`config.mk`:
```
export PLATFORM = ihp-sg13g2
export DESIGN_NAME = fast_corner_detect
export DESIGN_NICKNAME = d
export VERILOG_FILES = /design/src/rtl/fast_pkg.sv /design/src/rtl/fast_arc_detect.sv /design/src/rtl/fast_corner_detect.sv
export SDC_FILE = /design/constraint.sdc
export NUM_CORES = 2
export LEC_CHECK = 0
export ABC_AREA = 1
export BUFFER_PORTS_ARGS = -buffer_cell sg13g2_buf_4
export CAP_MARGIN = 40
export CORE_MARGIN = 24
export CORE_UTILIZATION = 63
export CTS_CLUSTER_SIZE = 4
export DETAILED_ROUTE_END_ITERATION = 16
export PLACE_DENSITY = 0.94
export SLEW_MARGIN = 20
export SYNTH_ARGS = -nofsm -noshare
export SYNTH_HDL_FRONTEND = slang
export SYNTH_SLANG_ARGS = --single-unit
export TNS_END_PERCENT = 30
```
`constraint.sdc`:
```
create_clock -name clk -period 6.5 [get_ports clk]
set_input_delay 0.65 -clock clk [delete_from_list [all_inputs] [get_ports clk]]
set_output_delay 0.65 -clock clk [all_outputs]
set_load 0.005 [all_outputs]
```
`src/rtl/fast_pkg.sv`:
```
// rtl/fast_pkg.sv - shared state type, mask types and radius-3 circle geometry for FAST corner detection
package fast_pkg;

    typedef enum logic [1:0] {
        WAIT_SOF = 2'd0,
        ACTIVE   = 2'd1,
        DONE     = 2'd2
    } fast_state_t;

    typedef logic [15:0] circle_mask_t;
    typedef logic [4:0]  arc_len_t;

    localparam int CIRCLE_N = 16;

    // Circle runs clockwise from straight up; negative dy points at older lines.
    function automatic int circle_dx(input logic [3:0] k);
        case (k)
            4'd1, 4'd7:          return 1;
            4'd2, 4'd6:          return 2;
            4'd3, 4'd4, 4'd5:    return 3;
            4'd9, 4'd15:         return -1;
            4'd10, 4'd14:        return -2;
            4'd11, 4'd12, 4'd13: return -3;
            default:             return 0;
        endcase
    endfunction

    function automatic int circle_dy(input logic [3:0] k);
        case (k)
            4'd0, 4'd1, 4'd15:   return -3;
            4'd2, 4'd14:         return -2;
            4'd3, 4'd13:         return -1;
            4'd5, 4'd11:         return 1;
            4'd6, 4'd10:         return 2;
            4'd7, 4'd8, 4'd9:    return 3;
            default:             return 0;
        endcase
    endfunction

endpackage

```
`src/rtl/fast_arc_detect.sv`:
```
// rtl/fast_arc_detect.sv - flags a circular run of at least arc_len set bits in a 16-bit circle mask
module fast_arc_detect
    import fast_pkg::*;
(
    input  logic [15:0] mask,
    input  logic [4:0]  arc_len,
    output logic        hit
);

    always_comb begin
        logic run_ok;
        hit    = 1'b0;
        run_ok = 1'b0;
        for (int s = 0; s < CIRCLE_N; s++) begin
            run_ok = 1'b1;
            for (int j = 0; j < CIRCLE_N; j++) begin
                if ((5'(j) < arc_len) && !mask[4'(s + j)]) begin
                    run_ok = 1'b0;
                end
            end
            hit = hit | run_ok;
        end
    end

endmodule

```
`src/rtl/fast_corner_detect.sv`:
```
// rtl/fast_corner_detect.sv - three-stage FAST corner test on the centre of a streamed 7x7 window
module fast_corner_detect
    import fast_pkg::*;
#(
    parameter int PIXEL_DEPTH = 8,
    parameter int IMG_WIDTH   = 640,
    parameter int IMG_HEIGHT  = 480,
    parameter int ARC_LEN     = 9
) (
    input  logic                             clk,
    input  logic                             rst_n,
    input  logic                             in_valid,
    input  logic                             in_sof,
    input  logic [6:0][6:0][PIXEL_DEPTH-1:0] win,
    input  logic [PIXEL_DEPTH-1:0]           threshold,
    output logic                             out_valid,
    output logic                             out_corner,
    output logic [PIXEL_DEPTH+3:0]           out_score,
    output logic [$clog2(IMG_WIDTH)-1:0]     out_x,
    output logic [$clog2(IMG_HEIGHT)-1:0]    out_y,
    output logic                             out_eof
);

    localparam int PD = PIXEL_DEPTH;
    localparam int XW = $clog2(IMG_WIDTH);
    localparam int YW = $clog2(IMG_HEIGHT);
    localparam int SW = PD + 4;

    localparam logic [XW-1:0] X_LAST = XW'(IMG_WIDTH - 1);
    localparam logic [YW-1:0] Y_LAST = YW'(IMG_HEIGHT - 1);
    localparam logic [XW-1:0] X_MIN  = XW'(6);
    localparam logic [YW-1:0] Y_MIN  = YW'(6);
    localparam logic [XW-1:0] X_ONE  = XW'(1);
    localparam logic [YW-1:0] Y_ONE  = YW'(1);
    localparam logic [XW-1:0] X_HALF = XW'(3);
    localparam logic [YW-1:0] Y_HALF = YW'(3);
    localparam logic [4:0]    ARC    = 5'(ARC_LEN);

    fast_state_t      state_q, state_d;
    logic [XW-1:0]    x_q, x_d;
    logic [YW-1:0]    y_q, y_d;
    logic [PD-1:0]    thr_q, thr_d;

    logic             start, accept, last_px;
    logic [XW-1:0]    px;
    logic [YW-1:0]    py;

    logic             s1_valid_q, s1_valid_d;
    logic             s1_eof_q, s1_eof_d;
    logic [XW-1:0]    s1_x_q, s1_x_d;
    logic [YW-1:0]    s1_y_q, s1_y_d;
    logic [15:0]      bright_q, bright_d;
    logic [15:0]      dark_q, dark_d;
    logic [15:0][PD-1:0] bdiff_q, bdiff_d;
    logic [15:0][PD-1:0] ddiff_q, ddiff_d;

    logic             s2_valid_q, s2_valid_d;
    logic             s2_eof_q, s2_eof_d;
    logic [XW-1:0]    s2_x_q, s2_x_d;
    logic [YW-1:0]    s2_y_q, s2_y_d;
    logic             bhit_q, bhit_d;
    logic             dhit_q, dhit_d;
    logic [SW-1:0]    bsum_q, bsum_d;
    logic [SW-1:0]    dsum_q, dsum_d;

    logic             out_valid_q, out_valid_d;
    logic             out_corner_q, out_corner_d;
    logic [SW-1:0]    out_score_q, out_score_d;
    logic [XW-1:0]    out_x_q, out_x_d;
    logic [YW-1:0]    out_y_q, out_y_d;
    logic             out_eof_q, out_eof_d;

    logic             bright_hit, dark_hit;

    // A sof pixel is always taken at (0,0), whatever the current state.
    always_comb begin
        start   = in_valid && in_sof;
        accept  = start || (in_valid && (state_q == ACTIVE));
        px      = start ? '0 : x_q;
        py      = start ? '0 : y_q;
        last_px = (px == X_LAST) && (py == Y_LAST);
        thr_d   = start ? threshold : thr_q;
        state_d = state_q;
        x_d     = x_q;
        y_d     = y_q;
        if (accept) begin
            state_d = last_px ? DONE : ACTIVE;
            if (px == X_LAST) begin
                x_d = '0;
                y_d = py + Y_ONE;
            end else begin
                x_d = px + X_ONE;
                y_d = py;
            end
        end
    end

    always_comb begin
        logic [PD-1:0]        c;
        logic [PD-1:0]        p;
        logic [PD:0]          c_plus_t;
        logic signed [PD+1:0] c_minus_t;
        logic [2:0]           r;
        logic [2:0]           col;
        c          = win[3][3];
        p          = '0;
        r          = '0;
        col        = '0;
        c_plus_t   = {1'b0, c} + {1'b0, thr_d};
        c_minus_t  = $signed({2'b00, c}) - $signed({2'b00, thr_d});
        s1_valid_d = accept && (px >= X_MIN) && (py >= Y_MIN);
        s1_eof_d   = accept && last_px;
        s1_x_d     = px - X_HALF;
        s1_y_d     = py - Y_HALF;
        bright_d   = '0;
        dark_d     = '0;
        bdiff_d    = '0;
        ddiff_d    = '0;
        for (int k = 0; k < CIRCLE_N; k++) begin
            r          = 3'(3 - circle_dy(4'(k)));
            col        = 3'(3 - circle_dx(4'(k)));
            p          = win[r][col];
            bright_d[k] = {1'b0, p} > c_plus_t;
            dark_d[k]   = $signed({2'b00, p}) < c_minus_t;
            // Only read when the matching mask bit is set, so PD bits never wrap there.
            bdiff_d[k]  = p - c - thr_d;
            ddiff_d[k]  = c - thr_d - p;
        end
    end

    fast_arc_detect u_bright_arc (
        .mask    (bright_q),
        .arc_len (ARC),
        .hit     (bright_hit)
    );

    fast_arc_detect u_dark_arc (
        .mask    (dark_q),
        .arc_len (ARC),
        .hit     (dark_hit)
    );

    always_comb begin
        s2_valid_d = s1_valid_q;
        s2_eof_d   = s1_eof_q;
        s2_x_d     = s1_x_q;
        s2_y_d     = s1_y_q;
        bhit_d     = bright_hit;
        dhit_d     = dark_hit;
        bsum_d     = '0;
        dsum_d     = '0;
        for (int k = 0; k < CIRCLE_N; k++) begin
            if (bright_q[k]) bsum_d = bsum_d + SW'(bdiff_q[k]);
            if (dark_q[k])   dsum_d = dsum_d + SW'(ddiff_q[k]);
        end
    end

    always_comb begin
        out_valid_d  = s2_valid_q;
        out_corner_d = out_corner_q;
        out_score_d  = out_score_q;
        out_x_d      = out_x_q;
        out_y_d      = out_y_q;
        out_eof_d    = out_eof_q;
        if (s2_valid_q) begin
            out_corner_d = bhit_q || dhit_q;
            out_score_d  = bhit_q ? bsum_q : (dhit_q ? dsum_q : '0);
            out_x_d      = s2_x_q;
            out_y_d      = s2_y_q;
            out_eof_d    = s2_eof_q;
        end
    end

    always_ff @(posedge clk) begin
        if (!rst_n) begin
            state_q      <= WAIT_SOF;
            x_q          <= '0;
            y_q          <= '0;
            thr_q        <= '0;
            s1_valid_q   <= 1'b0;
            s1_eof_q     <= 1'b0;
            s1_x_q       <= '0;
            s1_y_q       <= '0;
            bright_q     <= '0;
            dark_q       <= '0;
            bdiff_q      <= '0;
            ddiff_q      <= '0;
            s2_valid_q   <= 1'b0;
            s2_eof_q     <= 1'b0;
            s2_x_q       <= '0;
            s2_y_q       <= '0;
            bhit_q       <= 1'b0;
            dhit_q       <= 1'b0;
            bsum_q       <= '0;
            dsum_q       <= '0;
            out_valid_q  <= 1'b0;
            out_corner_q <= 1'b0;
            out_score_q  <= '0;
            out_x_q      <= '0;
            out_y_q      <= '0;
            out_eof_q    <= 1'b0;
        end else begin
            state_q      <= state_d;
            x_q          <= x_d;
            y_q          <= y_d;
            thr_q        <= thr_d;
            s1_valid_q   <= s1_valid_d;
            s1_eof_q     <= s1_eof_d;
            s1_x_q       <= s1_x_d;
            s1_y_q       <= s1_y_d;
            bright_q     <= bright_d;
            dark_q       <= dark_d;
            bdiff_q      <= bdiff_d;
            ddiff_q      <= ddiff_d;
            s2_valid_q   <= s2_valid_d;
            s2_eof_q     <= s2_eof_d;
            s2_x_q       <= s2_x_d;
            s2_y_q       <= s2_y_d;
            bhit_q       <= bhit_d;
            dhit_q       <= dhit_d;
            bsum_q       <= bsum_d;
            dsum_q       <= dsum_d;
            out_valid_q  <= out_valid_d;
            out_corner_q <= out_corner_d;
            out_score_q  <= out_score_d;
            out_x_q      <= out_x_d;
            out_y_q      <= out_y_d;
            out_eof_q    <= out_eof_d;
        end
    end

    assign out_valid  = out_valid_q;
    assign out_corner = out_corner_q;
    assign out_score  = out_score_q;
    assign out_x      = out_x_q;
    assign out_y      = out_y_q;
    assign out_eof    = out_eof_q;

endmodule

```
* Word-level counts from Yosys, hierarchy flattened
Index checks and enable logic that the tools add are counted.
** Storage, ports and cells
- Register bits :: 419
- Word-level logic and storage cells :: 344
** Cells by class
- $add $sub $neg :: 85
- Magnitude comparators :: 34
- Equality and inequality tests :: 3
- Muxes and demuxes :: 128
- Bitwise logic cells :: 30
- Reductions and logical operators :: 8
** Operators with widths (count)
- 8-bit subtractor :: 49
- 12-bit 2-to-1 mux :: 32
- 12-bit by 8-bit adder with 12-bit output :: 30
- 8-bit by 9-bit > comparator with 1-bit output :: 16
- 9-bit less-than comparator :: 16
- 1-bit 2-to-1 mux :: 88
- 1-bit OR :: 30
- 8-bit 2-to-1 mux :: 3
- 10-bit 2-to-1 mux :: 2
- 9-bit 2-to-1 mux :: 2
- 10-bit by 1-bit adder with 10-bit output (second input constant) :: 1
- 10-bit == test (second input constant) :: 1
- 10-bit by 3-bit greater-or-equal comparator with 1-bit output (second input constant) :: 1
- 10-bit by 2-bit subtractor with 10-bit output (second input constant) :: 1
- 8-bit by 8-bit adder with 9-bit output :: 1
- 9-bit by 1-bit adder with 9-bit output (second input constant) :: 1
- 9-bit == test (second input constant) :: 1
- 9-bit by 3-bit greater-or-equal comparator with 1-bit output (second input constant) :: 1
- 8-bit by 8-bit subtractor with 9-bit output :: 1
- 9-bit by 2-bit subtractor with 9-bit output (second input constant) :: 1
- 1-bit logical AND :: 6
- 2-bit by 1-bit == test with 1-bit output (second input constant) :: 1
- 1-bit logical OR :: 2
- 2-bit 2-to-1 mux :: 1

* Logic depth before layout (Yosys ltp)
- Depth after elaboration :: 31
- Depth in mapped cells :: 96
- Depth with buffers taken out :: 90

* Hierarchy
From an unflattened synthesis, not the netlist that was laid out.
** Second synthesis, totals
- Cells, all modules :: 7617
- Area total of the unflattened synthesis :: 81985.0 um^2
** By module, submodules not included
- fast_corner_detect :: instances 1, cells an instance 7309, area each 79568.3 um^2, seq. area each 19742.5 um^2
- fast_arc_detect :: instances 2, cells an instance 154, area each 1208.4 um^2, seq. area each 0.0 um^2

* Least setup slack after synthesis
No wires, ideal clock.
- Kind :: register -> register
- Start point :: register bright_q[0]
- End point :: register bsum_q[10]
- Setup time :: 0.119 ns
- Arrival time :: 5.921 ns
- Data required time :: 6.381 ns
- Path slack :: 0.460 ns
- Cell stages (with the launch flop) :: 92
- Cells stage by stage :: dfrbpq_1 buf_16 buf_8 a21oi_1 o21ai_1 nand2_2 nand2_1 nand2_2 nand3_1 buf_4 nand2_2 nand2_1 nand2_1 nand2_2 nand2_1 nand2_2 nand2_1 nand2_1 [56 not listed] nand2_2 nand3_1 nand2_2 xnor2_1 nand2_2 nand3_1 nand3_1 a21oi_2 nand3_1 nand3_1 nand3_1 nand2_2 nand2_2 nor2b_2 buf_8 nand3_1 nand2_1 nor2_1
** On the way
- Word-level cells in the longest chain between the ends :: 31
** RTL lines
- start: declaration :: RTL line fast_corner_detect.sv:52 : logic [15:0] bright_q, bright_d;
- start signal: assignment :: RTL line fast_corner_detect.sv:211 : bright_q <= bright_d;
- 8-bit 2-to-1 mux (*) :: RTL line fast_corner_detect.sv:153 : if (bright_q[k]) bsum_d = bsum_d + SW'(bdiff_q[k]);
- 12-bit by 8-bit adder with 12-bit output :: RTL line fast_corner_detect.sv:153
- 12-bit 2-to-1 mux (*) :: RTL line fast_corner_detect.sv:153
- 12-bit by 8-bit adder with 12-bit output :: RTL line fast_corner_detect.sv:153
- 12-bit 2-to-1 mux (*) :: RTL line fast_corner_detect.sv:153
- 12-bit by 8-bit adder with 12-bit output :: RTL line fast_corner_detect.sv:153
- 12-bit 2-to-1 mux (*) :: RTL line fast_corner_detect.sv:153
- 12-bit by 8-bit adder with 12-bit output :: RTL line fast_corner_detect.sv:153
- [15 not listed]
- 12-bit by 8-bit adder with 12-bit output :: RTL line fast_corner_detect.sv:153
- 12-bit 2-to-1 mux (*) :: RTL line fast_corner_detect.sv:153
- 12-bit by 8-bit adder with 12-bit output :: RTL line fast_corner_detect.sv:153
- 12-bit 2-to-1 mux (*) :: RTL line fast_corner_detect.sv:153
- 12-bit by 8-bit adder with 12-bit output :: RTL line fast_corner_detect.sv:153
- 12-bit 2-to-1 mux (*) :: RTL line fast_corner_detect.sv:153
- 12-bit by 8-bit adder with 12-bit output :: RTL line fast_corner_detect.sv:153
- 12-bit 2-to-1 mux (*) :: RTL line fast_corner_detect.sv:153
- end signal: assignment :: RTL line fast_corner_detect.sv:221 : bsum_q <= bsum_d;
- end: declaration :: RTL line fast_corner_detect.sv:63 : logic [SW-1:0] bsum_q, bsum_d;
Mark *: on every way between the ends. The rest lies on a longest branch, timed or not.
A chain may end at the register's enable or synchronous reset.

* Worst setup path after layout
- Start point :: register bdiff_q[0] in the netlist's numbering
- End point :: register bsum_q[10]
** On the way
- Word-level cells in the longest chain between the ends :: 31
** RTL lines
- start: declaration :: RTL line fast_corner_detect.sv:54 : logic [15:0][PD-1:0] bdiff_q, bdiff_d;
- start signal: assignment :: RTL line fast_corner_detect.sv:213 : bdiff_q <= bdiff_d;
- 8-bit 2-to-1 mux (*) :: RTL line fast_corner_detect.sv:153
- 12-bit by 8-bit adder with 12-bit output :: RTL line fast_corner_detect.sv:153
- 12-bit 2-to-1 mux (*) :: RTL line fast_corner_detect.sv:153
- 12-bit by 8-bit adder with 12-bit output :: RTL line fast_corner_detect.sv:153
- 12-bit 2-to-1 mux (*) :: RTL line fast_corner_detect.sv:153
- 12-bit by 8-bit adder with 12-bit output :: RTL line fast_corner_detect.sv:153
- 12-bit 2-to-1 mux (*) :: RTL line fast_corner_detect.sv:153
- 12-bit by 8-bit adder with 12-bit output :: RTL line fast_corner_detect.sv:153
- [15 not listed]
- 12-bit by 8-bit adder with 12-bit output :: RTL line fast_corner_detect.sv:153
- 12-bit 2-to-1 mux (*) :: RTL line fast_corner_detect.sv:153
- 12-bit by 8-bit adder with 12-bit output :: RTL line fast_corner_detect.sv:153
- 12-bit 2-to-1 mux (*) :: RTL line fast_corner_detect.sv:153
- 12-bit by 8-bit adder with 12-bit output :: RTL line fast_corner_detect.sv:153
- 12-bit 2-to-1 mux (*) :: RTL line fast_corner_detect.sv:153
- 12-bit by 8-bit adder with 12-bit output :: RTL line fast_corner_detect.sv:153
- 12-bit 2-to-1 mux (*) :: RTL line fast_corner_detect.sv:153
Marks and branches as above.

==> summary.md <==
| Metric | Value |
|---|---|
| Status | finished, violations left |
| Failing checks | fanout limit, setup timing |
| Setup CP Type | reg -> reg |
| Combinational share of power | 0.509 |
| CTS clock-pin slew for the worst setup and hold paths | 0.03 ns |
| Total GRT Usage | 0.218 |
| Unique masters post-synth | 37 |
| Reg-to-reg slack, setup | -2.40 ns |
| Hold depth | 2 |
| Count of final setup violators | 22 |
| Area leader, netlist | dfrbpq_1 |
| Drt initial violations | 11100 |
| Switching share of power | 0.431 |
| Hold buffer count at CTS | 0 |
| Die area | 160000 um^2 |
| Initial Utilization | 0.638 |
| Post-synth top flop | dfrbpq_1 |
| Vias | about 65000 |
| Max-cap violations | 0 |
| Layout cell share with drive strength beyond 1 | 0.123 |
| Post-synth top area share | 0.252 |
| Hold_sp | s1_y_q[4] |
| Initial antenna violation count | 4 |
| Dpl hpwl | 177000 um |
| Critical Path RT | between 6 and 7 ns |
| Worst Hold Class | reg -> reg |
| Worst Path Arrival | between 9 and 10 ns |
| Crit-path most repeated cell | nand2_2 |
| Worst VDD drop | about 11000 uV |
| Seq/Total Area, Yosys | 0.252 |
| Die W | 400 um |
| Synth area leaders | dfrbpq_1, nand2_1, nand3_1 |
| Switching power | 7.23 mW |
| Max stage delay on crit path | approximately 0.22 ns |
| Fillers | 4221 |
| Post-synthesis simple-gate area fraction | 0.421 |
| Inserted Clock Buffers | 118 |
| Routed Antenna Nets | 0 |
| Layout Nets | 9063 |
| CTS tree | done |
| GRT overflow | 0 |
| Post-synthesis compound-gate area fraction | 0.127 |
| Clock power share | 0.247 |
| DRC | 0 |
| IO Pins | 438 |
| FF+latch count, synth | 403 |
| FMAX | 112 MHz |
| Area Growth Syn to Fin | 20.8% |
| Unrepaired setup endpoints after global routing | yes |
| Syn Std Cell Area | 78200 um^2 |
| Wire length per cell | 35.9 um |
| Mux cell area share after synthesis | 0 |
| Reg2reg end | bsum_q[10] |
| Well Taps | 0 |
| Critical Path Start Type | flip-flop |
| Fin Clk Skew | 0.0556 ns |
| Pin count of the biggest net entering global routing | 17 |
| Cell-internal power | about 9.6 mW |
| Synthesized area per cell | 10.9 um^2 |
| Largest family of logic cells by synthesized area | simple AND/OR/NAND/NOR gates |
| Period utilization | 1.37 |
| CP max FO | 4 |
| Setup TNS | -37.88 ns |
| Row Count | 92 |
| Final Util | 0.771 |
| Slew margin rel. | 0.740 |
| Leak | around 2700 nW |
| Nature of the critical path endpoint | flip-flop |
| Final worst slack | -2.40 ns |
| Hold violation count in the final report | 0 |
| Drt first pass iters | 8 |
| PwrDens | 178 nW/um^2 |
| Least-Margin Pin Slew | 0.652 ns |
| Later-pin clock latency in the skew report | 0.39 ns |
| Vias in the first global route | 53600 |
| # clock sinks | 403 |
| Critical R2R Launch | bdiff_q[0] |
| Pins Over Slew Limit | 0 |
| Mapped Cells | 7169 |
| Synth warnings | 1 |
| Vias/cell | roughly 7.5 |
| Routed wire length | 311000 um |
| Core Region | 123000 um^2 |
| Clock buffer depth | 3 |
| Max-fanout violation count | 1 |
| H-tree levels | 4 |
| Root Buffer | buf_16 |
| Minimum clock period | 8.90 ns |
| Flop pwr share | 0.244 |
| Routability-driven placement congestion ratio | 0.594 |
| Power Total | 16.8 mW |
| Die height | 400 um |
| XOR/XNOR Fraction of Synth Area | 0.0599 |
| Worst Hold Endpoint | s2_y_q[4] |
| R2R depth | between 80 and 90 |
| First-pass GRT wire length | 406000 um |
| Port bufs | 181 |
| Slowest CP cell | dfrbpq_2 |
-- stage by stage --
step	setup slack, ns	cell area (um^2)	hold slack, ns	instances
3_5_place_dp	-0.697	85500	0.253	8240
3_3_place_gp	-0.181	85500	0.246	8240
4_1_cts	-0.739	93300	0.262	8578
5_1_grt	-2.52	94500	0.259	8669
6_report	-2.40	94500	0.255	8671
2_1_floorplan	0.460	81100	0.236	7571
-- power groups by stage --
| stage | clock network, mW | registers [mW] | logic, mW |
|---|---|---|---|
| after floorplan | 0 | 3.96 | 4.80 |
| after global placement | 0 | 4.03 | 6.12 |
| after detailed placement | 0 | 4.05 | 6.50 |
| after CTS | 4.00 | 4.04 | 7.11 |
| after global routing | 4.18 | 4.10 | 8.83 |
| final | 4.16 | 4.09 | 8.55 |
-- cell type report --
type,count,area [um^2],area share
inverter,1047,5810,0.0615
clock buffer,129,5850,0.0619
sequential,403,19700,0.209
timing repair buffer,1395,11900,0.126
antenna,2,10.9,0.000115
multi-input combinational,5291,48200,0.510
clock inverter,1,5.44,0.0000576
tie,403,2920,0.0310
-- worst max-delay path, delay by kind of cell, from the launching register on --
| kind | cells | cell delay (ns) |
|---|---|---|
| AOI/OAI and AO/OA | 3 | 0.27 |
| xor gates and xnor gates | 1 | 0.16 |
| buffers and inverters | 14 | 1.55 |
| DFF | 1 | 0.22 |
| and+or+nand+nor | 70 | 6.56 |
-- per-layer routing --
layer / up-vias / GRT usage / routed length, um
Metal1: 25600 / - / -
Metal2: 28000 / 0.506 / 108000
Metal5: - / 0.00579 / 12300
Metal4: 1469 / 0.0923 / 83900
Metal3: 10400 / 0.297 / 107000
-- cell usage after synthesis (2+ instances only) --
| cell | number |
|---|---|
| nand2_1 | 1388 |
| nand3_1 | 1046 |
| inv_1 | 1014 |
| nor2_1 | 605 |
| a21oi_1 | 543 |
| dfrbpq_1 | 403 |
| nand2_2 | 399 |
| o21ai_1 | 381 |
| xnor2_1 | 279 |
| buf_1 | 273 |
| nor2b_1 | 171 |
| nor3_1 | 165 |
| nand2b_1 | 75 |
| buf_4 | 49 |
| a21oi_2 | 46 |
| buf_8 | 46 |
| xor2_1 | 44 |
| buf_2 | 35 |
| a21o_1 | 29 |
| a221oi_1 | 27 |
| inv_2 | 24 |
| and2_1 | 23 |
| buf_16 | 21 |
| nand3b_1 | 17 |
| and3_1 | 15 |
| a22oi_1 | 13 |
| inv_4 | 9 |
| nor2_2 | 7 |
| nor4_1 | 7 |
| nor2b_2 | 4 |
| nand2b_2 | 3 |
| dlygate4sd2_1 | 2 |
| nor3_2 | 2 |
-- flip-flops by register name, summed over array words and instances (netlist names), 2 cells and up --
signal,flops
bdiff_q,128
ddiff_q,112
bright_q,16
dark_q,16
bsum_q,12
dsum_q,12
out_score,12
out_x,10
s1_x_q,10
s2_x_q,10
x_q,10
out_y,9
s1_y_q,9
s2_y_q,9
y_q,9
thr_q,8
state_q,2
-- cell families (layout without fill, tap and decap cells) --
| family | count (synthesis) | after routing |
|---|---|---|
| AND/OR/NAND/NOR | 3929 | 3929 |
| buffers and inverters | 1474 | 2572 |
| AO/OA/AOI/OAI | 1039 | 1039 |
| flip-flops | 403 | 403 |
| XOR/XNOR | 323 | 323 |
| other | 1 | 405 |
-- worst max path at each step --
stage	start	endpoint	slack, ns	cells past startpoint
4_1_cts	bdiff_q[8]	dsum_q[11]	-0.74	80
2_1_floorplan	bright_q[0]	bsum_q[10]	0.46	91
3_3_place_gp	bdiff_q[0]	bsum_q[11]	-0.18	71
5_1_grt	bright_q[0]	bsum_q[9]	-2.52	90
6_report	bdiff_q[0]	bsum_q[10]	-2.40	88
3_5_place_dp	bright_q[0]	bsum_q[10]	-0.70	78
-- cells in the final DEF, fill, tap and decap left out, drive strengths merged --
cell / instances
tiehi: 403
nand3: 1046
inv: 1048
antennanp: 2
a21o: 29
dfrbpq: 403
buf: 1524
nand4: 1
nand2: 1787
a221oi: 27
nor2: 612
o21ai: 381
a21oi: 589
nor4: 7
nor2b: 175
and2: 24
a22oi: 13
and3: 15
nor3: 167
xor2: 44
xnor2: 279
nand2b: 78
nand3b: 17
-- repair_timing --
item                       CTS  global route
pin swaps                  138           152
setup endpoints to repair   19            22
setup buffers              210            93
resized for setup           88           105
Note: power is estimated with default switching activity, not from simulation.
